This run uses the IHP SG13G2 PDK with a modified .lib file. The gates' delay, capacitance and power values were changed, so the results differ from those of the original IHP SG13G2. The other PDK files (.lef, .gds, wire RC) are unchanged.

## src/rtl/puf_challenge_sequencer_pkg.sv

```systemverilog
// Shared definitions for the PUF challenge sequencer.
// Holds the FSM state encoding, the Galois LFSR tap constant, and the
// value that replaces an all-zero seed.
package puf_ctrl_pkg;

  typedef enum logic [2:0] {
    ST_IDLE   = 3'd0,
    ST_SETUP  = 3'd1,
    ST_FIRE   = 3'd2,
    ST_SETTLE = 3'd3,
    ST_SAMPLE = 3'd4,
    ST_DONE   = 3'd5
  } state_e;

  // x^8 + x^6 + x^5 + x^4 + 1, Galois right-shift form
  localparam logic [7:0] LFSR_TAPS     = 8'hB8;
  // an all-zero LFSR would lock up, so a zero seed is replaced by this
  localparam logic [7:0] ZERO_SEED_SUB = 8'h01;

endpackage

```

## src/rtl/puf_challenge_sequencer_if.sv

```systemverilog
// Host-side bus of the PUF challenge sequencer.
//   master : host / config logic (drives start, seed, abort, resp_ready)
//   slave  : sequencer (drives busy, resp_word, resp_valid, unstable_cnt)
interface puf_challenge_sequencer_if #(
  parameter int CHAL_W    = 8,
  parameter int RESP_BITS = 8,
  parameter int CNT_W     = $clog2(RESP_BITS + 1)
) ();

  logic                 start;
  logic [CHAL_W-1:0]    seed;
  logic                 abort;
  logic                 busy;
  logic [RESP_BITS-1:0] resp_word;
  logic                 resp_valid;
  logic                 resp_ready;
  logic [CNT_W-1:0]     unstable_cnt;

  modport master (
    output start, seed, abort, resp_ready,
    input  busy, resp_word, resp_valid, unstable_cnt
  );

  modport slave (
    input  start, seed, abort, resp_ready,
    output busy, resp_word, resp_valid, unstable_cnt
  );

endinterface

```

## src/rtl/puf_challenge_sequencer_lfsr.sv

```systemverilog
// Challenge-expansion LFSR.
//   clk, rst_n : clock and async active-low reset (state clears to 0)
//   load       : capture load_val (zero replaced by ZERO_SEED_SUB)
//   load_val   : seed challenge
//   advance    : step once, Galois right shift
//   state      : current LFSR state (registered)
module puf_lfsr
  import puf_ctrl_pkg::*;
#(
  parameter int W = 8
) (
  input  logic         clk,
  input  logic         rst_n,
  input  logic         load,
  input  logic [W-1:0] load_val,
  input  logic         advance,
  output logic [W-1:0] state
);

  localparam logic [W-1:0] TAPS = W'(LFSR_TAPS);
  localparam logic [W-1:0] SUB  = W'(ZERO_SEED_SUB);

  logic [W-1:0] state_q, state_d;

  always_comb begin
    state_d = state_q;
    if (load) begin
      state_d = (load_val == '0) ? SUB : load_val;
    end else if (advance) begin
      state_d = (state_q >> 1) ^ (state_q[0] ? TAPS : '0);
    end
  end

  always_ff @(posedge clk or negedge rst_n) begin
    if (!rst_n) state_q <= '0;
    else        state_q <= state_d;
  end

  assign state = state_q;

endmodule

```

## src/rtl/puf_challenge_sequencer.sv

```systemverilog
// Arbiter-PUF challenge sequencer.
// Expands a seed into RESP_BITS challenges, fires VOTES launches per
// challenge, majority-votes the synchronised response and returns the word
// to the host with a valid/ready handshake.
//   clk, rst_n    : clock, async active-low reset
//   host          : host bus (slave side), see puf_challenge_sequencer_if
//   puf_challenge : challenge to the PUF mux chain
//   puf_pulse     : launch pulse into the PUF chain
//   puf_response  : arbiter output, asynchronous to clk
//
//   state  | meaning
//   IDLE   | waiting for start
//   SETUP  | challenge stable, pulse low (1 cycle)
//   FIRE   | pulse high for PULSE_CYC cycles
//   SETTLE | pulse low for SETTLE_CYC cycles, arbiter resolves
//   SAMPLE | count synchronised response, vote / advance bit
//   DONE   | word presented until resp_ready
module puf_challenge_sequencer
  import puf_ctrl_pkg::*;
#(
  parameter int CHAL_W      = 8,
  parameter int RESP_BITS   = 8,
  parameter int VOTES       = 5,
  parameter int PULSE_CYC   = 2,
  parameter int SETTLE_CYC  = 4,
  parameter int SYNC_STAGES = 2
) (
  input  logic                      clk,
  input  logic                      rst_n,
  puf_challenge_sequencer_if.slave  host,
  output logic [CHAL_W-1:0]         puf_challenge,
  output logic                      puf_pulse,
  input  logic                      puf_response
);

  localparam int CW = $clog2(RESP_BITS + 1);
  localparam int VW = $clog2(VOTES + 1);
  localparam int BW = (RESP_BITS > 1) ? $clog2(RESP_BITS) : 1;
  localparam int TW = $clog2(((PULSE_CYC > SETTLE_CYC) ? PULSE_CYC : SETTLE_CYC) + 1);

  localparam logic [VW-1:0] VOTES_M1  = VW'(VOTES - 1);
  localparam logic [VW-1:0] VOTES_ALL = VW'(VOTES);
  localparam logic [VW-1:0] VOTES_HALF = VW'(VOTES / 2);
  localparam logic [BW-1:0] LAST_BIT  = BW'(RESP_BITS - 1);
  localparam logic [TW-1:0] PULSE_M1  = TW'(PULSE_CYC - 1);
  localparam logic [TW-1:0] SETTLE_M1 = TW'(SETTLE_CYC - 1);

  state_e               state_q, state_d;
  logic [TW-1:0]        tmr_q, tmr_d;
  logic [VW-1:0]        vote_q, vote_d;
  logic [VW-1:0]        ones_q, ones_d;
  logic [VW-1:0]        ones_sum;
  logic [BW-1:0]        bit_q, bit_d;
  logic [RESP_BITS-1:0] word_q, word_d;
  logic [CW-1:0]        unst_q, unst_d;
  logic                 busy_q, busy_d;
  logic                 pulse_q, pulse_d;
  logic                 valid_q, valid_d;
  logic [SYNC_STAGES-1:0] sync_q, sync_d;
  logic                 lfsr_load, lfsr_adv;

  puf_lfsr #(.W(CHAL_W)) u_lfsr (
    .clk      (clk),
    .rst_n    (rst_n),
    .load     (lfsr_load),
    .load_val (host.seed),
    .advance  (lfsr_adv),
    .state    (puf_challenge)
  );

  always_comb begin
    state_d   = state_q;
    tmr_d     = tmr_q;
    vote_d    = vote_q;
    ones_d    = ones_q;
    bit_d     = bit_q;
    word_d    = word_q;
    unst_d    = unst_q;
    lfsr_load = 1'b0;
    lfsr_adv  = 1'b0;
    sync_d    = {sync_q[SYNC_STAGES-2:0], puf_response};
    ones_sum  = ones_q + VW'(sync_q[SYNC_STAGES-1]);

    if (host.abort) begin
      state_d = ST_IDLE;
      vote_d  = '0;
      ones_d  = '0;
      bit_d   = '0;
      word_d  = '0;
      unst_d  = '0;
    end else begin
      case (state_q)
        ST_IDLE: begin
          if (host.start) begin
            lfsr_load = 1'b1;
            state_d   = ST_SETUP;
            vote_d    = '0;
            ones_d    = '0;
            bit_d     = '0;
            word_d    = '0;
            unst_d    = '0;
          end
        end
        ST_SETUP: begin
          state_d = ST_FIRE;
          tmr_d   = PULSE_M1;
        end
        ST_FIRE: begin
          if (tmr_q == '0) begin
            state_d = ST_SETTLE;
            tmr_d   = SETTLE_M1;
          end else begin
            tmr_d = tmr_q - TW'(1);
          end
        end
        ST_SETTLE: begin
          if (tmr_q == '0) state_d = ST_SAMPLE;
          else             tmr_d   = tmr_q - TW'(1);
        end
        ST_SAMPLE: begin
          state_d = ST_SETUP;
          if (vote_q != VOTES_M1) begin
            vote_d = vote_q + VW'(1);
            ones_d = ones_sum;
          end else begin
            word_d[bit_q] = (ones_sum > VOTES_HALF);
            if (ones_sum != '0 && ones_sum != VOTES_ALL) unst_d = unst_q + CW'(1);
            vote_d   = '0;
            ones_d   = '0;
            lfsr_adv = 1'b1;
            if (bit_q == LAST_BIT) begin
              state_d = ST_DONE;
              bit_d   = '0;
            end else begin
              bit_d = bit_q + BW'(1);
            end
          end
        end
        ST_DONE: begin
          if (valid_q && host.resp_ready) state_d = ST_IDLE;
        end
        default: state_d = ST_IDLE;
      endcase
    end

    busy_d  = (state_d == ST_SETUP) || (state_d == ST_FIRE) ||
              (state_d == ST_SETTLE) || (state_d == ST_SAMPLE);
    pulse_d = (state_d == ST_FIRE);
    // valid rises one cycle after DONE is entered and drops on handshake
    valid_d = (state_q == ST_DONE) && (state_d == ST_DONE);
  end

  always_ff @(posedge clk or negedge rst_n) begin
    if (!rst_n) begin
      state_q <= ST_IDLE;
      tmr_q   <= '0;
      vote_q  <= '0;
      ones_q  <= '0;
      bit_q   <= '0;
      word_q  <= '0;
      unst_q  <= '0;
      busy_q  <= 1'b0;
      pulse_q <= 1'b0;
      valid_q <= 1'b0;
      sync_q  <= '0;
    end else begin
      state_q <= state_d;
      tmr_q   <= tmr_d;
      vote_q  <= vote_d;
      ones_q  <= ones_d;
      bit_q   <= bit_d;
      word_q  <= word_d;
      unst_q  <= unst_d;
      busy_q  <= busy_d;
      pulse_q <= pulse_d;
      valid_q <= valid_d;
      sync_q  <= sync_d;
    end
  end

  assign puf_pulse         = pulse_q;
  assign host.busy         = busy_q;
  assign host.resp_valid   = valid_q;
  assign host.resp_word    = word_q;
  assign host.unstable_cnt = unst_q;

endmodule

```

## src/flat_wrapper.sv

```systemverilog
// flat-port wrapper written by rule: the top's interface ports become plain ports
module puf_challenge_sequencer_flat import puf_ctrl_pkg::*;
#(
  parameter int CHAL_W      = 8,
  parameter int RESP_BITS   = 8,
  parameter int VOTES       = 5,
  parameter int PULSE_CYC   = 2,
  parameter int SETTLE_CYC  = 4,
  parameter int SYNC_STAGES = 2
)
  (clk, rst_n, puf_challenge, puf_pulse, puf_response, host_start, host_seed, host_abort, host_resp_ready, host_busy, host_resp_word, host_resp_valid, host_unstable_cnt);
  puf_challenge_sequencer_if #(.CHAL_W(CHAL_W), .RESP_BITS(RESP_BITS)) host_i ();
  input  logic clk;
  input  logic rst_n;
  output logic [CHAL_W-1:0] puf_challenge;
  output logic puf_pulse;
  input  logic puf_response;
  input wire logic [$bits(host_i.start)-1:0] host_start;
  input wire logic [$bits(host_i.seed)-1:0] host_seed;
  input wire logic [$bits(host_i.abort)-1:0] host_abort;
  input wire logic [$bits(host_i.resp_ready)-1:0] host_resp_ready;
  output wire logic [$bits(host_i.busy)-1:0] host_busy;
  output wire logic [$bits(host_i.resp_word)-1:0] host_resp_word;
  output wire logic [$bits(host_i.resp_valid)-1:0] host_resp_valid;
  output wire logic [$bits(host_i.unstable_cnt)-1:0] host_unstable_cnt;
  assign host_i.start = host_start;
  assign host_i.seed = host_seed;
  assign host_i.abort = host_abort;
  assign host_i.resp_ready = host_resp_ready;
  assign host_busy = host_i.busy;
  assign host_resp_word = host_i.resp_word;
  assign host_resp_valid = host_i.resp_valid;
  assign host_unstable_cnt = host_i.unstable_cnt;
  puf_challenge_sequencer #(.CHAL_W(CHAL_W), .RESP_BITS(RESP_BITS), .VOTES(VOTES), .PULSE_CYC(PULSE_CYC), .SETTLE_CYC(SETTLE_CYC), .SYNC_STAGES(SYNC_STAGES)) u_core (.clk(clk), .rst_n(rst_n), .host(host_i), .puf_challenge(puf_challenge), .puf_pulse(puf_pulse), .puf_response(puf_response));
endmodule
```

## config.mk

```make
export PLATFORM = ihp-sg13g2
export DESIGN_NAME = puf_challenge_sequencer_flat
export DESIGN_NICKNAME = d
export VERILOG_FILES = /design/src/rtl/puf_challenge_sequencer_pkg.sv /design/src/rtl/puf_challenge_sequencer_if.sv /design/src/rtl/puf_challenge_sequencer_lfsr.sv /design/src/rtl/puf_challenge_sequencer.sv /design/src/flat_wrapper.sv
export SDC_FILE = /design/constraint.sdc
export NUM_CORES = 1
export LEC_CHECK = 0
export BUFFER_PORTS_ARGS = -buffer_cell sg13g2_buf_2
export CORE_ASPECT_RATIO = 1.75
export CORE_MARGIN = 24
export CORE_UTILIZATION = 55
export CTS_CLUSTER_DIAMETER = 60
export DETAILED_ROUTE_END_ITERATION = 10
export GPL_ROUTABILITY_DRIVEN = 0
export LIB_FILES = /design/modified/sg13g2_stdcell_typ_1p20V_25C.lib
export MAX_ROUTING_LAYER = Metal4
export PLACE_DENSITY = 0.8
export SLEW_MARGIN = 20
export SYNTH_ARGS = -nofsm -noshare
export SYNTH_HDL_FRONTEND = slang
export SYNTH_HIERARCHICAL = 1
export SYNTH_SLANG_ARGS = --single-unit
export TNS_END_PERCENT = 100
```

## constraint.sdc

```tcl
create_clock -name clk -period 3.67 [get_ports clk]
set_clock_uncertainty 0.15 [all_clocks]
set_input_delay 0.1835 -clock clk [delete_from_list [all_inputs] [get_ports clk]]
set_output_delay 0.1835 -clock clk [all_outputs]
set_load 0.02 [all_outputs]
```

## ihp-sg13g2_excerpts/config.mk

```make
# Excerpt of ihp-sg13g2/config.mk
# A value set with ?= is a default, which the design's own settings replace.
export DONT_USE_CELLS += \
sg13g2_lgcp_1 \
sg13g2_sighold \
sg13g2_slgcp_1 \
sg13g2_dfrbp_2
export IO_PLACER_V ?= Metal2
export IO_PLACER_H ?= Metal3
export CORE_MARGIN ?= 17.5
export PLACE_DENSITY ?= 0.65
export MIN_ROUTING_LAYER    ?= Metal2
export MAX_ROUTING_LAYER    ?= Metal5
```

## ihp-sg13g2_excerpts/tech.lef

```lef
# Excerpt of ihp-sg13g2/lef/sg13g2_tech.lef
LAYER Metal1
  TYPE ROUTING ;
  DIRECTION HORIZONTAL ;
  PITCH 0.42 ;
  WIDTH 0.16 ;
END Metal1
LAYER Metal2
  TYPE ROUTING ;
  DIRECTION VERTICAL ;
  PITCH 0.48 ;
  WIDTH 0.20 ;
END Metal2
LAYER Metal3
  TYPE ROUTING ;
  DIRECTION HORIZONTAL ;
  PITCH 0.42 ;
  WIDTH 0.20 ;
END Metal3
LAYER Metal4
  TYPE ROUTING ;
  DIRECTION VERTICAL ;
  PITCH 0.48 ;
  WIDTH 0.20 ;
END Metal4
LAYER Metal5
  TYPE ROUTING ;
  DIRECTION HORIZONTAL ;
  PITCH 0.42 ;
  WIDTH 0.20 ;
END Metal5
# Excerpt of ihp-sg13g2/lef/sg13g2_stdcell.lef
SITE CoreSite
  CLASS CORE ;
  SIZE 0.48 BY 3.78 ;
END CoreSite
```

## ihp-sg13g2_excerpts/setRC.tcl

```tcl
# Excerpt of ihp-sg13g2/setRC.tcl
# Resistance in kohm and capacitance in pF, per um of wire. Final timing uses extracted values instead.
set_layer_rc -layer Metal2 -resistance 2.53519E-03 -capacitance 1.69121E-04
set_layer_rc -layer Metal3 -resistance 1.54329E-03 -capacitance 1.82832E-04
set_layer_rc -layer Metal4 -resistance 6.31424E-04 -capacitance 1.66454E-04
set_layer_rc -layer Metal5 -resistance 6.84051E-04 -capacitance 8.57431E-05
set_wire_rc -signal -resistance 2.07259E-03 -capacitance 1.73072E-04
set_wire_rc -clock -resistance 2.48603E-03 -capacitance 1.44812E-04
```

## ihp-sg13g2_excerpts/modified/cells.lib

```liberty
/* modified .lib (not the original values) */
/* Excerpt of the modified library that the flow read. Cells: for some kinds of gate, the type with
   the most instances after synthesis of run 1. It also covers part of the worst setup path after
   layout of run 1. Delay tables are given for some arcs of that path, cut to the rows and columns
   near its slews and loads. Of an arc's conditions, only those that set its delay on the path are
   kept. Further tables are examples, with their first few index points only. Other cells,
   attributes and tables are omitted. */
/* /design/modified/sg13g2_stdcell_typ_1p20V_25C.lib (modified) */
library (sg13g2_stdcell_typ_1p20V_25C) {
  delay_model : table_lookup;
  capacitive_load_unit (1,pf);
  leakage_power_unit : "1pW";
  time_unit : "1ns";
  voltage_unit : "1V";
  nom_voltage : 1.2;
  power_lut_template (POWER_7x7ds1) {
    variable_1 : input_transition_time;
    variable_2 : total_output_net_capacitance;
  }
  lu_table_template (TIMING_DELAY_7x7ds1) {
    variable_1 : input_net_transition;
    variable_2 : total_output_net_capacitance;
  }
  power_lut_template (passive_POWER_7x1ds1) {
    variable_1 : input_transition_time;
  }
  cell (sg13g2_a21oi_1) {
    area : 9.072;
    cell_leakage_power : 70.9757;
    pin (Y) {
      direction : "output";
      function : "!((A1*A2)+B1)";
      timing () {
        related_pin : "B1";
        timing_sense : negative_unate;
        timing_type : combinational;
        when : "(A1 * !A2)";
        cell_rise (TIMING_DELAY_7x7ds1) {
          index_1 ("0.0186, 0.0966");
          index_2 ("0.001, 0.0234, 0.039");
          values ( \
            "0.0393841, 0.158315, 0.238929", \
            "0.063612, 0.189676, 0.270511" \
          );
        }
      }
    }
    pin (A1) {
      direction : "input";
      capacitance : 0.00265225;
      rise_capacitance : 0.00262761;
      fall_capacitance : 0.00267689;
    }
    pin (A2) {
      direction : "input";
      capacitance : 0.00268355;
      rise_capacitance : 0.00272432;
      fall_capacitance : 0.00264278;
    }
    pin (B1) {
      direction : "input";
      capacitance : 0.0025329;
      rise_capacitance : 0.00259494;
      fall_capacitance : 0.00247086;
    }
  }
  cell (sg13g2_and2_1) {
    area : 9.072;
    cell_leakage_power : 70.1811;
    pin (X) {
      direction : "output";
      function : "(A*B)";
      timing () {
        related_pin : "A";
        timing_sense : positive_unate;
        timing_type : combinational;
        cell_rise (TIMING_DELAY_7x7ds1) {
          index_1 ("0.0186, 0.0966");
          index_2 ("0.001, 0.0234, 0.039");
          values ( \
            "0.0769051, 0.156695, 0.207391", \
            "0.114245, 0.195164, 0.245772" \
          );
        }
      }
    }
    pin (A) {
      direction : "input";
      capacitance : 0.00274596;
      rise_capacitance : 0.00274792;
      fall_capacitance : 0.002744;
    }
    pin (B) {
      direction : "input";
      capacitance : 0.00273901;
      rise_capacitance : 0.00279666;
      fall_capacitance : 0.00268136;
    }
  }
  cell (sg13g2_buf_8) {
    area : 23.5872;
    cell_leakage_power : 630.348;
    pin (X) {
      direction : "output";
      function : "A";
    }
    pin (A) {
      direction : "input";
      capacitance : 0.010022;
      rise_capacitance : 0.0101894;
      fall_capacitance : 0.00985458;
    }
  }
  cell (sg13g2_dfrbpq_1) {
    area : 48.9888;
    cell_leakage_power : 326.73;
    pin (Q) {
      direction : "output";
      function : "IQ";
      timing () {
        related_pin : "CLK";
        timing_sense : non_unate;
        timing_type : rising_edge;
        cell_rise (TIMING_DELAY_7x7ds1) {
          index_1 ("0.0186, 0.0966, 0.174");
          index_2 ("0.001, 0.0234");
          values ( \
            "0.192264, 0.272514", \
            "0.238476, 0.319433", \
            "0.270049, 0.350857" \
          );
        }
      }
    }
    pin (CLK) {
      direction : "input";
      capacitance : 0.00232653;
      rise_capacitance : 0.00249425;
      fall_capacitance : 0.00213085;
      internal_power () {
        rise_power (passive_POWER_7x1ds1) {
          index_1 ("0.0186, 0.0966");
          values ( \
            "0.00994212, 0.00959445" \
          );
        }
      }
    }
    pin (D) {
      direction : "input";
      capacitance : 0.00119248;
      rise_capacitance : 0.00118401;
      fall_capacitance : 0.00120096;
    }
    pin (RESET_B) {
      direction : "input";
      capacitance : 0.00427279;
      rise_capacitance : 0.00428114;
      fall_capacitance : 0.00426584;
    }
    ff (IQ,IQN) {
      clear : "RESET_B'";
      clocked_on : "CLK";
      next_state : "D";
    }
  }
  cell (sg13g2_dlygate4sd3_1) {
    area : 16.3296;
    pin (X) {
      direction : "output";
      function : "A";
      timing () {
        related_pin : "A";
        timing_sense : positive_unate;
        timing_type : combinational;
        cell_fall (TIMING_DELAY_7x7ds1) {
          index_1 ("0.0186, 0.0966");
          index_2 ("0.001, 0.0234");
          values ( \
            "0.480966, 0.58565", \
            "0.538781, 0.643432" \
          );
        }
      }
    }
    pin (A) {
      direction : "input";
      capacitance : 0.00175705;
      rise_capacitance : 0.0017353;
      fall_capacitance : 0.00177881;
    }
  }
  cell (sg13g2_inv_1) {
    area : 5.4432;
    cell_leakage_power : 42.8422;
    pin (Y) {
      direction : "output";
      function : "!(A)";
      timing () {
        related_pin : "A";
        timing_sense : negative_unate;
        timing_type : combinational;
        cell_rise (TIMING_DELAY_7x7ds1) {
          index_1 ("0.0186, 0.0966");
          index_2 ("0.001, 0.0234");
          values ( \
            "0.0257059, 0.106121", \
            "0.0497917, 0.159224" \
          );
        }
      }
    }
    pin (A) {
      direction : "input";
      capacitance : 0.00364166;
      rise_capacitance : 0.00370738;
      fall_capacitance : 0.00357595;
    }
  }
  cell (sg13g2_mux2_1) {
    area : 18.144;
    cell_leakage_power : 236.485;
    pin (X) {
      direction : "output";
      function : "(!S*A0)+(S*A1)";
      timing () {
        related_pin : "A0";
        timing_sense : positive_unate;
        timing_type : combinational;
        cell_rise (TIMING_DELAY_7x7ds1) {
          index_1 ("0.0186, 0.0966");
          index_2 ("0.001, 0.0234");
          values ( \
            "0.104979, 0.198819", \
            "0.152169, 0.246451" \
          );
        }
      }
      internal_power () {
        related_pin : "S";
        rise_power (POWER_7x7ds1) {
          index_1 ("0.0186, 0.0966, 0.174");
          index_2 ("0.001, 0.0234, 0.039");
          values ( \
            "0.00571837, 0.00595814, 0.00597547", \
            "0.00566082, 0.00588844, 0.00592523", \
            "0.00564116, 0.00582418, 0.00586299" \
          );
        }
      }
    }
    pin (A0) {
      direction : "input";
      capacitance : 0.00236347;
      rise_capacitance : 0.00239956;
      fall_capacitance : 0.00232737;
    }
    pin (A1) {
      direction : "input";
      capacitance : 0.00245192;
      rise_capacitance : 0.00248787;
      fall_capacitance : 0.00241597;
    }
    pin (S) {
      direction : "input";
      capacitance : 0.00429276;
      rise_capacitance : 0.0043321;
      fall_capacitance : 0.00425343;
    }
  }
  cell (sg13g2_nand3_1) {
    area : 9.072;
    cell_leakage_power : 72.3634;
    pin (Y) {
      direction : "output";
      function : "!(A*B*C)";
    }
    pin (A) {
      direction : "input";
      capacitance : 0.00279338;
      rise_capacitance : 0.00282827;
      fall_capacitance : 0.00275849;
    }
    pin (B) {
      direction : "input";
      capacitance : 0.00291921;
      rise_capacitance : 0.00302146;
      fall_capacitance : 0.00281695;
    }
    pin (C) {
      direction : "input";
      capacitance : 0.00288979;
      rise_capacitance : 0.00300724;
      fall_capacitance : 0.00277235;
    }
  }
  cell (sg13g2_nand3b_1) {
    area : 12.7008;
    pin (Y) {
      direction : "output";
      function : "!(!A_N*B*C)";
      timing () {
        related_pin : "A_N";
        timing_sense : positive_unate;
        timing_type : combinational;
        cell_fall (TIMING_DELAY_7x7ds1) {
          index_1 ("0.0966, 0.174, 0.3294");
          index_2 ("0.001, 0.0234, 0.039");
          values ( \
            "0.0990923, 0.225986, 0.312087", \
            "0.116961, 0.243923, 0.330197", \
            "0.142638, 0.269447, 0.35568" \
          );
        }
      }
    }
    pin (A_N) {
      direction : "input";
      capacitance : 0.00215588;
      rise_capacitance : 0.00218494;
      fall_capacitance : 0.00212681;
    }
    pin (B) {
      direction : "input";
      capacitance : 0.0028839;
      rise_capacitance : 0.00298643;
      fall_capacitance : 0.00278136;
    }
    pin (C) {
      direction : "input";
      capacitance : 0.00290014;
      rise_capacitance : 0.00301782;
      fall_capacitance : 0.00278247;
    }
  }
  cell (sg13g2_nor2_1) {
    area : 7.2576;
    pin (Y) {
      direction : "output";
      function : "!(A+B)";
      timing () {
        related_pin : "B";
        timing_sense : negative_unate;
        timing_type : combinational;
        cell_rise (TIMING_DELAY_7x7ds1) {
          index_1 ("0.0966, 0.174");
          index_2 ("0.001, 0.0234");
          values ( \
            "0.076397, 0.266176", \
            "0.0925832, 0.309748" \
          );
        }
      }
    }
    pin (A) {
      direction : "input";
      capacitance : 0.00331434;
      rise_capacitance : 0.00328328;
      fall_capacitance : 0.00334541;
    }
    pin (B) {
      direction : "input";
      capacitance : 0.00318178;
      rise_capacitance : 0.00326212;
      fall_capacitance : 0.00310142;
    }
  }
  cell (sg13g2_nor2b_1) {
    area : 9.072;
    cell_leakage_power : 119.837;
    pin (Y) {
      direction : "output";
      function : "!(A+!B_N)";
    }
    pin (A) {
      direction : "input";
      capacitance : 0.00318659;
      rise_capacitance : 0.00326714;
      fall_capacitance : 0.00310604;
    }
    pin (B_N) {
      direction : "input";
      capacitance : 0.00246986;
      rise_capacitance : 0.00250278;
      fall_capacitance : 0.00243696;
    }
  }
  cell (sg13g2_o21ai_1) {
    area : 9.072;
    cell_leakage_power : 91.1808;
    pin (Y) {
      direction : "output";
      function : "!((A1+A2)*B1)";
      timing () {
        related_pin : "A1";
        timing_sense : negative_unate;
        timing_type : combinational;
        cell_rise (TIMING_DELAY_7x7ds1) {
          index_1 ("0.0186, 0.0966");
          index_2 ("0.001, 0.0234");
          values ( \
            "0.108952, 0.364512", \
            "0.155418, 0.417332" \
          );
        }
      }
      internal_power () {
        related_pin : "B1";
        rise_power (POWER_7x7ds1) {
          index_1 ("0.0186, 0.0966, 0.174");
          index_2 ("0.001, 0.0234");
          values ( \
            "0.00162257, 0.00211461", \
            "0.00147563, 0.00188848", \
            "0.00161769, 0.00174989" \
          );
        }
      }
    }
    pin (A1) {
      direction : "input";
      capacitance : 0.00323669;
      rise_capacitance : 0.00332561;
      fall_capacitance : 0.00314776;
    }
    pin (A2) {
      direction : "input";
      capacitance : 0.00320698;
      rise_capacitance : 0.00338644;
      fall_capacitance : 0.00302751;
    }
    pin (B1) {
      direction : "input";
      capacitance : 0.00308124;
      rise_capacitance : 0.00316764;
      fall_capacitance : 0.00299485;
    }
  }
  cell (sg13g2_or2_1) {
    area : 9.072;
    cell_leakage_power : 64.3412;
    pin (X) {
      direction : "output";
      function : "(A+B)";
      timing () {
        related_pin : "A";
        timing_sense : positive_unate;
        timing_type : combinational;
        cell_rise (TIMING_DELAY_7x7ds1) {
          index_1 ("0.0186, 0.0966, 0.174");
          index_2 ("0.001, 0.0234, 0.039");
          values ( \
            "0.0631307, 0.137022, 0.185667", \
            "0.104754, 0.179231, 0.227936", \
            "0.131597, 0.207048, 0.255706" \
          );
        }
      }
    }
    pin (A) {
      direction : "input";
      capacitance : 0.00313531;
      rise_capacitance : 0.00312331;
      fall_capacitance : 0.0031473;
    }
    pin (B) {
      direction : "input";
      capacitance : 0.00291734;
      rise_capacitance : 0.00298318;
      fall_capacitance : 0.00285149;
    }
  }
  cell (sg13g2_xnor2_1) {
    area : 14.5152;
    cell_leakage_power : 194.767;
    pin (Y) {
      direction : "output";
      function : "!(A^B)";
      timing () {
        related_pin : "A";
        timing_sense : non_unate;
        timing_type : combinational;
        cell_rise (TIMING_DELAY_7x7ds1) {
          index_1 ("0.0186, 0.0966");
          index_2 ("0.001, 0.0234, 0.039");
          values ( \
            "0.0728908, 0.249796, 0.370305", \
            "0.109797, 0.292901, 0.413898" \
          );
        }
      }
    }
    pin (A) {
      direction : "input";
      capacitance : 0.00685858;
      rise_capacitance : 0.00689908;
      fall_capacitance : 0.00681809;
    }
    pin (B) {
      direction : "input";
      capacitance : 0.00620774;
      rise_capacitance : 0.00623372;
      fall_capacitance : 0.00618175;
    }
  }
}
```

Results with the modified .lib:
# Word-level counts from Yosys, hierarchy flattened
# Index checks and enable logic that the tools add are counted.
word_totals:
  output_inout_bits: 23
  reg_bits: 40
  input_bits: 14
op_classes:
  addsub: 5
  eq_ne: 17
  n_lt_le_gt_ge: 3
  muxes: 44
  bitwise_logic: 2
  n_reduce_logical: 18
ops:
  columns: ["cell", "n"]
  rows:
  - ["$mux 8", 7]
  - ["$mux 3", 17]
  - ["$pmux 3 s2", 3]
  - ["$pmux 3 s6", 1]
  - ["$mux 4", 4]
  - ["$pmux 8 s2", 1]
  - ["$eq 3x3->1 const B", 5]
  - ["$eq 3x2->1 const B", 4]
  - ["$ne 3x3->1 const B", 4]
  - ["$pmux 3 s3", 1]
  - ["$reduce_bool 3->1", 3]
  - ["$bwmux 8", 1]
  - ["$logic_not 8->1", 1]
  - ["$pmux 4 s2", 1]
  - ["$xor 7x8->8", 1]
  - ["$mux 1", 7]
  - ["$add 3x1->3 const B", 2]
  - ["$eq 3x1->1 const B", 2]
  - ["$logic_not 3->1", 2]
  - ["$reduce_and 3->1", 2]
  - ["$add 4x1->4 const B", 1]
  - ["$logic_and 1x1->1", 4]
  - ["$lt 3x4->1 const B", 1]
  - ["$reduce_and 4->1", 1]
  - ["other kinds (11)", 13]

# Depth between registers and ports, before layout
# Gate-level depths: netlist of run 1.
logic_depth:
  word_depth: 9
  depth_mapped: 8
  depth_no_buf: 6

# Hierarchy
# The synthesis of run 1 kept the hierarchy.
by_module_without_submodules:
  columns: ["module", "seq_area_each_um2", "cells_each", "instances", "area_each_um2"]
  rows:
  - ["puf_challenge_sequencer", 1567.6, 179, 1, 3040.9]
  - ["puf_lfsr", 391.9, 44, 1, 785.6]

# Worst setup path after synthesis of run 1
# Ideal clock, no wire load.
synth_path:
  path_type: "reg2reg"
  from: "reg u_core.state_q[0]"
  to: "reg u_core.u_lfsr.state_q[0], in the netlist u_core/u_lfsr/state[0]"
  required_time_ns: 3.367
  path_stages_with_launch: 8
  setup_ns: 0.153
  arrival_ns: 1.415
  n_path_buf: 1
  setup_slack_ns: 1.952
  cell_sequence: "dfrbpq_1 -> nor2_2 -> nand3b_1 -> buf_4 -> nor2_1 -> mux2_2 -> nor2_1 -> a21oi_1"
synth_via:
  elab_chain_len: 4
  word_cells_on_any_way: 8
  cone_classes: "1 x eq/ne; 5 x mux; 2 x reduce/logical"
synth_lines:
  columns: ["item", "line", "rtl"]
  rows:
  - ["start: declaration", "puf_challenge_sequencer.sv:48", "state_e state_q, state_d;"]
  - ["start signal: assignment", "puf_challenge_sequencer.sv:167", "state_q <= state_d;"]
  - ["$eq 3x3->1", "puf_challenge_sequencer.sv:92", "case (state_q)"]
  - ["$mux 1", "puf_challenge_sequencer.sv:92", null]
  - ["$mux 1", "puf_challenge_sequencer.sv:84", "if (host.abort) begin"]
  - ["named net u_core.lfsr_adv", "puf_challenge_sequencer.sv:60", "logic lfsr_load, lfsr_adv;"]
  - ["$reduce_bool 2->1 (no line)", null, null]
  - ["end signal: assignment", "puf_challenge_sequencer_lfsr.sv:36", "else state_q <= state_d;"]
  - ["end: declaration", "puf_challenge_sequencer_lfsr.sv:23", "logic [W-1:0] state_q, state_d;"]
# The timed path passes the listed nets, and every way through them passes these cells.
# A chain may end at the register's enable or synchronous reset.

# Worst setup path after layout of run 1
layout_path:
  from: "in host_abort"
  to: "reg u_core.u_lfsr.state_q[5], in the netlist u_core/u_lfsr/state[5]"
layout_via:
  elab_chain_len: 2
  word_cells_on_any_way: 4
  cone_classes: "3 x mux; 1 x reduce/logical"
layout_lines:
  columns: ["item", "line", "rtl"]
  rows:
  - ["start: declaration", "flat_wrapper.sv:20", "input wire logic [$bits(host_i.abort)-1:0] host_abort;"]
  - ["$mux 1", "puf_challenge_sequencer.sv:84", null]
  - ["named net u_core.lfsr_adv", "puf_challenge_sequencer.sv:60", null]
  - ["$reduce_bool 2->1 (no line)", null, null]
# The timed path passes the listed nets, and every way through them passes these cells.

# Cells and area after synthesis of run 1, for the excerpt's cell types
synth_cell_usage:
  columns: ["lib_cell", "n", "total_area_um2"]
  rows:
  - ["dfrbpq_1", 40, 1959.6]
  - ["o21ai_1", 21, 190.5]
  - ["nand3_1", 18, 163.3]
  - ["nor2b_1", 18, 163.3]
  - ["nor2_1", 17, 123.4]
  - ["a21oi_1", 14, 127.0]
  - ["mux2_1", 12, 217.7]
  - ["inv_1", 8, 43.5]
  - ["xnor2_1", 5, 72.6]
  - ["and2_1", 4, 36.3]
  - ["buf_8", 2, 47.2]
  - ["or2_1", 2, 18.1]
  - ["nand3b_1", 1, 12.7]
  - ["other types (19)", 61, 651.3]
  - ["all cells", 223, 3826.5]

# Cell delays on the worst setup path of the routed design of run 1
# Extracted parasitics: loads include the wires, and delays are computed at the effective capacitance, not at the whole load.
layout_path_start:
  path_type: "in2reg"
  input_arrival_ns: 0.1835
layout_arcs:
  columns: ["lib_cell", "pins", "edge_in_out", "wire_delay_in_ns", "input_transition_ns", "load_pF", "cell_delay_ns", "t_out_ns"]
  rows:
  - ["dlygate4sd3_1", "A to X", "fall to fall", 0.0000, 0.0001, 0.0038, 0.4801, 0.6636]
  - ["buf_2", "A to X", "fall to fall", 0.0000, 0.0523, 0.0398, 0.1729, 0.8366]
  - ["nand3b_1", "A_N to Y", "fall to fall", 0.0006, 0.0983, 0.0122, 0.1628, 0.9999]
  - ["nor2_1", "B to Y", "fall to rise", 0.0001, 0.1233, 0.0220, 0.2685, 1.2686]
  - ["buf_1", "A to X", "rise to rise", 0.0002, 0.2684, 0.0330, 0.2906, 1.5594]
  - ["buf_1", "A to X", "rise to rise", 0.0005, 0.1894, 0.0291, 0.2542, 1.8141]
  - ["nor2_1", "B to Y", "rise to fall", 0.0003, 0.1678, 0.0037, 0.0859, 1.9004]
  - ["a21oi_1", "B1 to Y", "fall to rise", 0.0000, 0.0588, 0.0032, 0.0638, 1.9642]
  - ["mux2_1", "A0 to X", "rise to rise", 0.0000, 0.0524, 0.0035, 0.1359, 2.1001]
layout_path_end:
  arrival_ns: 2.1001
  required_time_ns: 3.6939
  setup_slack_ns: 1.5938

Results with the modified .lib:
==> flow_metrics.py, run 1 <==
metrics = {
    "status": {
        "status": "completed",
    },
    "placement": {
        "dpl.hpwl_mm": 5.38,
        "portBuffers": 36,
        "dp.cells": 267,
        "place_area_um2": 4160,
        "placement.setup.worst_slack_ps": 1660,
    },
    "clocking": {
        "cts_resized": 0,
        "ctsHoldBuffers": 13,
        "cts_htree_levels": 3,
        "cts_root_buf": "buf_4",
        "clk_latency_ps": 330,
        "cts_setup_buffers": 0,
        "clock_sinks": 40,
        "numCtsBuffers": 9,
        "path_clk_slew_ps": 50,
        "clock_path_buffers": 2,
        "tritoncts": "built",
    },
    "synth": {
        "syn-num-nets": 237,
        "syn_area_um2": 3830,
        "syn_area_per_cell_um2": 17.2,
        "ys_warn_count": 5,
        "synth-seq-cells": 40,
        "synthTopCellsByArea": "dfrbpq_1, mux2_1, o21ai_1",
        "netlist.area_leader.share_pct": 51.2,
        "netlist_instances": 223,
        "yosysUniqueCellTypes": 32,
        "yosysTopAreaCell": "dfrbpq_1",
        "ys_seq_area_share_pct": 51.2,
    },
    "critical_path": {
        "end_kind": "flop",
        "rr_startpoint": "u_core/state_q[0]$_DFF_PN0_",
        "worstPathArrival_ps": 2100,
        "reg2regPathDepth": 8,
        "ff2ff_setup_slack_ps": 1640,
        "cp-start-kind": "input pin",
        "criticalPathCategory": "input pin to flop",
        "path_max_fanout": 8,
        "startpoint": "host_abort",
        "crit_path_end": "u_core/u_lfsr/state[5]$_DFFE_PN0P_",
        "r2r-end": "u_core/u_lfsr/state[5]$_DFFE_PN0P_",
        "critPathRequiredTime_ps": 3690,
    },
    "drt": {
        "wl_per_cell_um": 24.4,
        "post_drt_via_cell_ratio": 6.07,
        "wl_metal4_um": 219,
        "first_pass_iters": 4,
        "totalWireLength_mm": 7.05,
        "metal2_length_mm": 4.33,
        "vias": 1755,
        "wl_metal3_mm": 2.50,
        "initialDrtViolationCount": 151,
        "antenna_left": 0,
        "route.detailed.drc": 0,
    },
    "sta": {
        "relSlewSlack_pct": 81.8,
        "holdWs_ps": 96.9,
        "rsz0062_at_grt": "false",
        "fmax_ghz": 0.482,
        "finalMaxSlewViolations": 0,
        "period_needed_ps": 2080,
        "setup_ws_ps": 1590,
        "setup_violations": 0,
        "hold_viol": 0,
        "finalSetupTns_ps": 0,
        "worst_pin_slew_ps": 456,
        "drv_fanout": 0,
        "fin_crit_sh_pct": 56.6,
    },
    "floorplan": {
        "tapCellCount": 0,
        "ios": 37,
        "die_x_um": 111,
        "die_y_um": 158,
        "num_rows": 28,
        "dieArea_um2": 17600,
        "initial_core_util_pct": 57.5,
        "core_um2": 6660,
    },
    "job": {
        "maxCapViolCount": 0,
    },
    "global_route": {
        "antenna_found_initial": 0,
        "gr-total-overflow": 0,
        "grt_pass1_vias": 1798,
        "track_usage_pct": 8.37,
        "grt_max_degree": 9,
        "grt_pass1_wl_mm": 11.5,
    },
    "cells_and_area": {
        "area_delta_synth_final_pct": 17.7,
        "antenna_cells": 0,
        "fin_area_um2": 4500,
        "fillCellCount": 334,
        "drive_gt1_share_pct": 19.7,
        "fin_nets": 305,
        "final-instance-count-excl-fill": 289,
    },
    "power_and_ir_drop": {
        "power_density_nw_per_um2": 199,
        "leakage_uw": 0.133,
        "peakVddDrop_v": 0.00148,
    },
    "hold_path": {
        "min_path_type": "flop to flop",
    },
}
## synth_stat cells
cell type,count
mux2_1,12
a21o_1,6
nand2_2,1
nand4_1,3
nor3_2,1
and3_1,2
buf_2,2
dfrbpq_1,40
o21ai_1,21
nand2_1,18
a21oi_2,2
buf_8,2
a21oi_1,14
or2_1,2
or4_1,1
nor2_2,3
nor4_1,2
nor2b_1,18
nor2b_2,4
a221oi_1,2
mux2_2,1
nand2b_1,1
and2_1,4
buf_4,2
nor3_1,6
nand3b_1,1
inv_1,8
nand3_1,18
xnor2_1,5
xor2_1,2
nor2_1,17
a22oi_1,2
## metrics by stage
| stage | total power (µW) | utilization, % |
|---|---|---|
| 2_1_floorplan | 684 | - |
| 3_3_place_gp | 734 | 62.5 |
| 3_5_place_dp | 738 | 62.5 |
| 4_1_cts | 903 | 67.7 |
| 5_1_grt | 939 | 67.7 |
| 6_report | 898 | 67.7 |
## state kept, by name, indices dropped and copies added, names as in the netlist
name	flops
u_core/vote_q	3
u_core/puf_pulse	1
u_core/state_q	3
u_core/host.resp_word	8
u_core/ones_q	3
u_core/host.busy	1
u_core/host.unstable_cnt	4
u_core/u_lfsr/state	8
u_core/tmr_q	3
u_core/sync_q	2
u_core/bit_q	3
u_core/host.resp_valid	1
## critical path, stage by stage
cell and delay, ps:
dlygate4sd3_1 480, buf_2 170, nand3b_1 160, nor2_1 270
buf_1 290, buf_1 250, nor2_1 90, a21oi_1 60
mux2_1 140
## routing by layer
layer / vias to the layer above / GRT usage (%) / share of wire [%]
Metal1: 942 / - / -
Metal4: 0 / 0 / 3.1
Metal5: - / - / 0
Metal3: 39 / 7.43 / 35
Metal2: 774 / 18.0 / 61
## cell usage in the layout (no fill, tap or decap), drive strengths merged
cell type / netlist / layout
and3: 2 / 2
nand4: 3 / 3
a21oi: 16 / 16
a21o: 6 / 6
nand2b: 1 / 1
nand2: 19 / 19
a221oi: 2 / 2
dfrbpq: 40 / 40
or2: 2 / 2
inv: 8 / 8
dlygate4sd3: 0 / 13
mux2: 13 / 13
nand3b: 1 / 1
nand3: 18 / 18
and2: 4 / 4
buf: 6 / 59
nor2: 20 / 20
xnor2: 5 / 5
o21ai: 21 / 21
a22oi: 2 / 2
xor2: 2 / 2
nor3: 7 / 7
or4: 1 / 1
nor2b: 22 / 22
nor4: 2 / 2
## cell type report
type	instances	area, µm²	area share, %
timing repair buffer	63	640	14.2
multi-input combinational	169	1730	38.4
clock buffer	9	131	2.90
inverter	8	43.5	0.967
sequential	40	1960	43.5
## cell families after synthesis
family,Yosys count,share of synthesized area [%]
AND/OR/NAND/NOR,102,23.9
XOR/XNOR,7,2.66
multiplexers,13,6.21
flip-flops,40,51.2
buffers and inverters,14,3.60
AO/OA/AOI/OAI,47,12.4
## report_power, final
group / internal (µW) / switching (µW) / total, µW
Clock: 74.0 / 86.7 / 161
Combinational: 56.7 / 76.9 / 134
Sequential: 576 / 28.0 / 604
## worst min path at each step
stage / start / slack, ps / end / cells past startpoint
floorplan: puf_response / 70 / u_core/sync_q[0]$_DFF_PN0_ / 0
global placement: u_core/sync_q[0]$_DFF_PN0_ / 80 / u_core/sync_q[1]$_DFF_PN0_ / 0
detailed placement: u_core/sync_q[0]$_DFF_PN0_ / 80 / u_core/sync_q[1]$_DFF_PN0_ / 0
CTS: u_core/sync_q[0]$_DFF_PN0_ / 100 / u_core/sync_q[1]$_DFF_PN0_ / 0
global route: u_core/sync_q[0]$_DFF_PN0_ / 100 / u_core/sync_q[1]$_DFF_PN0_ / 0
finish: u_core/sync_q[0]$_DFF_PN0_ / 100 / u_core/sync_q[1]$_DFF_PN0_ / 0
No activity file was read; power rests on OpenSTA's default activity.
==> run 2: changes to the inputs <==
--- a/config.mk
+++ b/config.mk
@@ -8,13 +8,13 @@
 export BUFFER_PORTS_ARGS = -buffer_cell sg13g2_buf_2
 export CORE_ASPECT_RATIO = 1.75
 export CORE_MARGIN = 24
-export CORE_UTILIZATION = 55
+export CORE_UTILIZATION = 51
 export CTS_CLUSTER_DIAMETER = 60
 export DETAILED_ROUTE_END_ITERATION = 10
 export GPL_ROUTABILITY_DRIVEN = 0
 export LIB_FILES = /design/modified/sg13g2_stdcell_typ_1p20V_25C.lib
 export MAX_ROUTING_LAYER = Metal4
-export PLACE_DENSITY = 0.8
+export PLACE_DENSITY = 0.78
 export SLEW_MARGIN = 20
 export SYNTH_ARGS = -nofsm -noshare
 export SYNTH_HDL_FRONTEND = slang
==> constraint.sdc (replaced) <==
create_clock -name clk -period 1.71 [get_ports clk]
set_clock_uncertainty 0.15 [all_clocks]
set_input_delay 0.0855 -clock clk [delete_from_list [all_inputs] [get_ports clk]]
set_output_delay 0.0855 -clock clk [all_outputs]
set_load 0.02 [all_outputs]
Results with the modified .lib:
==> run 2 against run 1 <==
  * The run now ends with hold timing unresolved
  * Sequential share of layout area fell by 1.6 points
  * Sequential power rose by 120%
  * Power rose by 120%
  * Count of clock-buffer cells in the layout did not move
  * Core utilization fell by 2.2 points
  * Sequential cell count did not move
  * First-iteration DRC count fell by 2.6%
  * Critical path type unchanged
  * Largest cell class unchanged
  * Largest power group unchanged
==> flow_metrics.py, run 2 (same netlist as run 1, synthesis figures left out) <==
metrics = {
    "status": {
        "status": "finished with violations",
        "violations": "hold timing",
    },
    "global_route": {
        "globalRoutemetal4Util_pct": 0,
        "grt_max_degree": 9,
        "grt.busiest_layer": "Metal2",
        "metal2_usage_pct": 17.1,
        "grt_pass1_vias": 1731,
        "groute.layer.metal3.usage_pct": 6.53,
        "grt_pass1_wl_mm": 11.2,
        "antenna_found_initial": 0,
        "track_usage_pct": 7.75,
        "gr-total-overflow": 0,
    },
    "sta": {
        "fin_crit_sh_pct": 94.0,
        "period_needed_ps": 1610,
        "worst_pin_slew_ps": 285,
        "setup_ws_ps": 103,
        "rsz0062_at_grt": "true",
        "drv_fanout": 0,
        "fmax_ghz": 0.622,
        "setup_violations": 0,
        "hold_viol": 1,
        "holdWs_ps": -3.53,
        "finalSetupTns_ps": 0,
        "relSlewSlack_pct": 88.6,
        "finalMaxSlewViolations": 0,
    },
    "drt": {
        "first_pass_iters": 5,
        "initialDrtViolationCount": 147,
        "post_drt_via_cell_ratio": 5.91,
        "vias": 1808,
        "antenna_left": 0,
        "totalWireLength_mm": 7.01,
        "wl_per_cell_um": 22.9,
        "route.detailed.drc": 0,
    },
    "placement": {
        "placement.setup.worst_slack_ps": 94.0,
        "dpl.hpwl_mm": 5.33,
        "portBuffers": 36,
    },
    "floorplan": {
        "initial_core_util_pct": 53.5,
        "core_um2": 7160,
        "tapCellCount": 0,
        "num_rows": 29,
        "die_x_um": 113,
        "dieArea_um2": 18500,
        "ios": 37,
        "die_y_um": 163,
    },
    "critical_path": {
        "path_max_fanout": 8,
        "worstPathArrival_ps": 1590,
        "end_kind": "flop",
        "critPathRequiredTime_ps": 1700,
        "reg2regPathDepth": 6,
        "ff2ff_setup_slack_ps": 110,
        "criticalPathCategory": "input pin to flop",
        "cp-start-kind": "input pin",
    },
    "hold_path": {
        "hold_depth": 3,
        "min_path_type": "input pin to flop",
    },
    "cells_and_area": {
        "final_util_pct": 65.5,
        "area_delta_synth_final_pct": 22.4,
        "drive_gt1_share_pct": 22.5,
        "fillCellCount": 371,
        "final_common_cell": "buf_2",
        "most-common-layout-cells": "buf_2, dfrbpq_1, buf_1",
        "fin_nets": 322,
        "antenna_cells": 0,
    },
    "clocking": {
        "path_clk_slew_ps": 50,
        "cts_root_buf": "buf_4",
        "numCtsBuffers": 9,
        "tritoncts": "built",
        "clock_path_buffers": 2,
        "clk_latency_ps": 320,
        "clock_sinks": 40,
        "cts_htree_levels": 3,
    },
    "power_and_ir_drop": {
        "power_uw": 1940,
        "peakVddDrop_v": 0.00343,
        "leakage_uw": 0.152,
        "power_density_nw_per_um2": 414,
    },
    "job": {
        "maxCapViolCount": 0,
    },
}
==> run 2: final cells by class <==
type,instances,area [µm²],area share (%)
Timing Repair Buffer,80,802,17.1
Sequential cell,40,1970,41.9
Clock buffer,9,131,2.79
Multi-Input combinational cell,169,1740,37.2
Inverter,8,43.5,0.930
==> run 2: worst max-delay path, cell delays in order <==
cell,delay [ps]
dlygate4sd3_1,480
buf_2,190
nand3b_1,160
nor2_2,240
buf_8,190
a21oi_1,70
o21ai_1,190
==> run 2: worst paths after layout <==
kind / start / to
setup / recovery: host_abort / u_core/u_lfsr/state[7]$_DFFE_PN0P_
hold / removal: host_start / u_core/u_lfsr/state[0]$_DFFE_PN0P_
setup reg to reg: u_core/vote_q[2]$_DFFE_PN0P_ / u_core/state_q[2]$_DFF_PN0_
hold reg to reg: u_core/sync_q[0]$_DFF_PN0_ / u_core/sync_q[1]$_DFF_PN0_
max in group asynchronous: rst_n / u_core/host.resp_valid$_DFF_PN0_
min in group asynchronous: rst_n / u_core/bit_q[0]$_DFFE_PN0P_
==> run 2: report_power, final <==
part           internal [µW]  switching [µW]  total (µW)
combinational            130             173         303
clock                    159             178         337
sequential              1240            61.1        1300
total                   1530             413        1940
==> run 2: stage by stage <==
stage / cell area (µm²) / cells
after global placement: 4240 / 275
after floorplan: 3830 / 223
after detailed placement: 4240 / 275
after CTS: 4580 / 297
after global routing: 4680 / 306
final: 4680 / 306
==> run 2: layer usage <==
| metal | wire [µm] | up-vias |
|---|---|---|
| Metal3 | 2380 | 60 |
| Metal2 | 4380 | 772 |
| Metal5 | 0 | - |
| Metal1 | - | 976 |
| Metal4 | 243 | 0 |
==> run 2: repair_timing <==
action / 4_1_cts / 5_1_grt
setup buffers: 0 / 9
resized for setup: 0 / 7
hold buffers: 13 / 0
endpoints found under the setup margin: 0 / 14
endpoints found under the hold margin: 15 / 0
==> run 3: changes to the inputs <==
--- a/config.mk
+++ b/config.mk
@@ -8,13 +8,13 @@
 export BUFFER_PORTS_ARGS = -buffer_cell sg13g2_buf_2
 export CORE_ASPECT_RATIO = 1.75
 export CORE_MARGIN = 24
-export CORE_UTILIZATION = 51
+export CORE_UTILIZATION = 55
 export CTS_CLUSTER_DIAMETER = 60
 export DETAILED_ROUTE_END_ITERATION = 10
 export GPL_ROUTABILITY_DRIVEN = 0
 export LIB_FILES = /design/modified/sg13g2_stdcell_typ_1p20V_25C.lib
 export MAX_ROUTING_LAYER = Metal4
-export PLACE_DENSITY = 0.78
+export PLACE_DENSITY = 0.8
 export SLEW_MARGIN = 20
 export SYNTH_ARGS = -nofsm -noshare
 export SYNTH_HDL_FRONTEND = slang
==> constraint.sdc (replaced) <==
create_clock -name clk -period 1.5 [get_ports clk]
set_clock_uncertainty 0.15 [all_clocks]
set_input_delay 0.075 -clock clk [delete_from_list [all_inputs] [get_ports clk]]
set_output_delay 0.075 -clock clk [all_outputs]
set_load 0.02 [all_outputs]
Results with the modified .lib:
==> run 3 against run 2 <==
  * The run ends with setup timing unresolved
  * Via count rose by 11%
  * Sequential share of layout area fell by 2.2 points
  * Design area rose by 5.7%
  * First-iteration DRC count rose by 18%
  * Highest routed layer unchanged
  * Sequential power rose by 13%
  * Setup slack got worse by 200 ps
  * Largest cell class unchanged
  * Routed wire length rose by 11%
==> flow_metrics.py, run 3 (same netlist as run 1, synthesis figures left out) <==
metrics = {
    "status": {
        "status": "finished with violations",
        "violations": "setup timing",
    },
    "sta": {
        "setup_violations": 10,
        "fmax_ghz": 0.627,
        "rsz0062_at_grt": "true",
        "drv_fanout": 0,
        "worst_pin_slew_ps": 277,
        "finalSetupTns_ps": -417,
        "fin_crit_sh_pct": 106,
        "relSlewSlack_pct": 89.0,
        "hold_viol": 0,
        "setup_ws_ps": -95.5,
        "period_needed_ps": 1600,
        "finalMaxSlewViolations": 0,
    },
    "clocking": {
        "cts_root_buf": "buf_4",
        "clk_latency_ps": 330,
        "cts_htree_levels": 3,
        "numCtsBuffers": 9,
        "path_clk_slew_ps": 60,
        "clock_sinks": 40,
        "tritoncts": "built",
        "clock_path_buffers": 2,
    },
    "cells_and_area": {
        "most-common-layout-cells": "buf_2, buf_1, dfrbpq_1",
        "area_delta_synth_final_pct": 29.4,
        "final_util_pct": 74.4,
        "fin_nets": 337,
        "drive_gt1_share_pct": 25.9,
        "final_common_cell": "buf_2",
        "fin_area_um2": 4950,
        "antenna_cells": 0,
    },
    "placement": {
        "portBuffers": 36,
        "dpl.hpwl_mm": 5.35,
        "place_area_um2": 4360,
        "placement.setup.worst_slack_ps": -85.8,
    },
    "drt": {
        "vias": 2012,
        "antenna_left": 0,
        "wl_metal3_mm": 2.58,
        "wl_per_cell_um": 23.6,
        "post_drt_via_cell_ratio": 6.13,
        "top_layer_used": "Metal4",
        "first_pass_iters": 4,
        "route.detailed.drc": 0,
        "initialDrtViolationCount": 174,
        "totalWireLength_mm": 7.75,
        "metal2_length_mm": 4.60,
        "wl_metal4_um": 563,
    },
    "critical_path": {
        "crit_family": "simple AND/OR/NAND/NOR gates",
        "crit_slowest_cell": "dfrbpq_2",
        "cp_num_cells": 8,
        "rr_startpoint": "u_core/state_q[0]$_DFF_PN0_",
        "critPathMaxStageDelay_ps": 270,
        "worstPathCellList": "nor2_2 > nand3b_1 > nor2_2 > buf_2 > buf_8 > nor2_1 > a21oi_2 > mux2_1",
        "end_kind": "flop",
        "criticalPathCategory": "flop to flop",
        "path_max_fanout": 6,
        "reg2regPathDepth": 8,
        "cp_common_cell": "nor2_2",
        "crit_buf_inv": 2,
        "worstPathArrival_ps": 1630,
        "cp-start-kind": "flop",
        "critPathRequiredTime_ps": 1540,
        "startpoint": "u_core/state_q[0]$_DFF_PN0_",
    },
    "floorplan": {
        "num_rows": 28,
        "die_x_um": 111,
        "ios": 37,
        "die_y_um": 158,
        "tapCellCount": 0,
        "initial_core_util_pct": 57.5,
        "dieArea_um2": 17600,
        "core_um2": 6660,
    },
    "global_route": {
        "grt_pass1_wl_mm": 12.2,
        "gr-total-overflow": 0,
        "grt_pass1_vias": 1910,
        "antenna_found_initial": 0,
        "grt_max_degree": 9,
        "track_usage_pct": 8.84,
    },
    "power_and_ir_drop": {
        "power_density_nw_per_um2": 473,
        "power_uw": 2340,
        "peakVddDrop_v": 0.00492,
        "leakage_uw": 0.120,
    },
    "hold_path": {
        "hold_depth": 4,
        "min_path_type": "input pin to flop",
        "hold_start": "host_abort",
    },
    "job": {
        "maxCapViolCount": 0,
    },
}
==> run 3: stage by stage <==
stage / hold WS [ps] / cells
after floorplan: -35.4 / 223
after global placement: 44.8 / 286
after detailed placement: 44.4 / 286
after CTS: 5.31 / 321
after global routing: 23.8 / 328
final: 34.7 / 328
==> run 3: path summary, 6_finish.rpt <==
check / slack [ps] / end
min reg2reg: 100 / u_core/sync_q[1]$_DFF_PN0_
max: -100 / u_core/u_lfsr/state[3]$_DFFE_PN0P_
min: 30 / u_core/puf_pulse$_DFF_PN0_
max reg2reg: -100 / u_core/u_lfsr/state[3]$_DFFE_PN0P_
min in group asynchronous: 400 / u_core/u_lfsr/state[0]$_DFFE_PN0P_
max in group asynchronous: 290 / u_core/state_q[2]$_DFF_PN0_
==> run 3: layout make-up <==
type / count / area (µm²)
flip-flops and latches: 40 / 1970
clock buffers: 16 / 181
inverters: 8 / 43.5
fillers: 287 / 1700
repair buffers: 95 / 976
multi-input cells: 169 / 1790
==> run 3: power breakdown <==
part,switching (µW),total (µW),internal (µW)
sequential,65.0,1470,1410
clock,240,464,224
combinational,239,407,167
==> run 3: routing by layer <==
layer	GRT usage, %	vias up
Metal1	-	1015
Metal2	19.6	901
Metal3	7.43	96
Metal4	0	0
Metal5	-	-
==> run 3: what timing repair did <==
item,4_1_cts,5_1_grt
endpoints found under the hold margin,16,0
endpoints found under the setup margin,18,31
resized for setup,9,8
pin swaps,3,16
hold buffers,14,0
setup buffers,5,8
==> run 3: worst reg2reg max path, delay by kind of cell, from the launching register on <==
family                 cells  stage delay, ps
AO/OA/AOI/OAI              1              60
flip-flops                 1             270
AND/OR/NAND/NOR            4             520
multiplexers               1             140
buffers and inverters      2             320
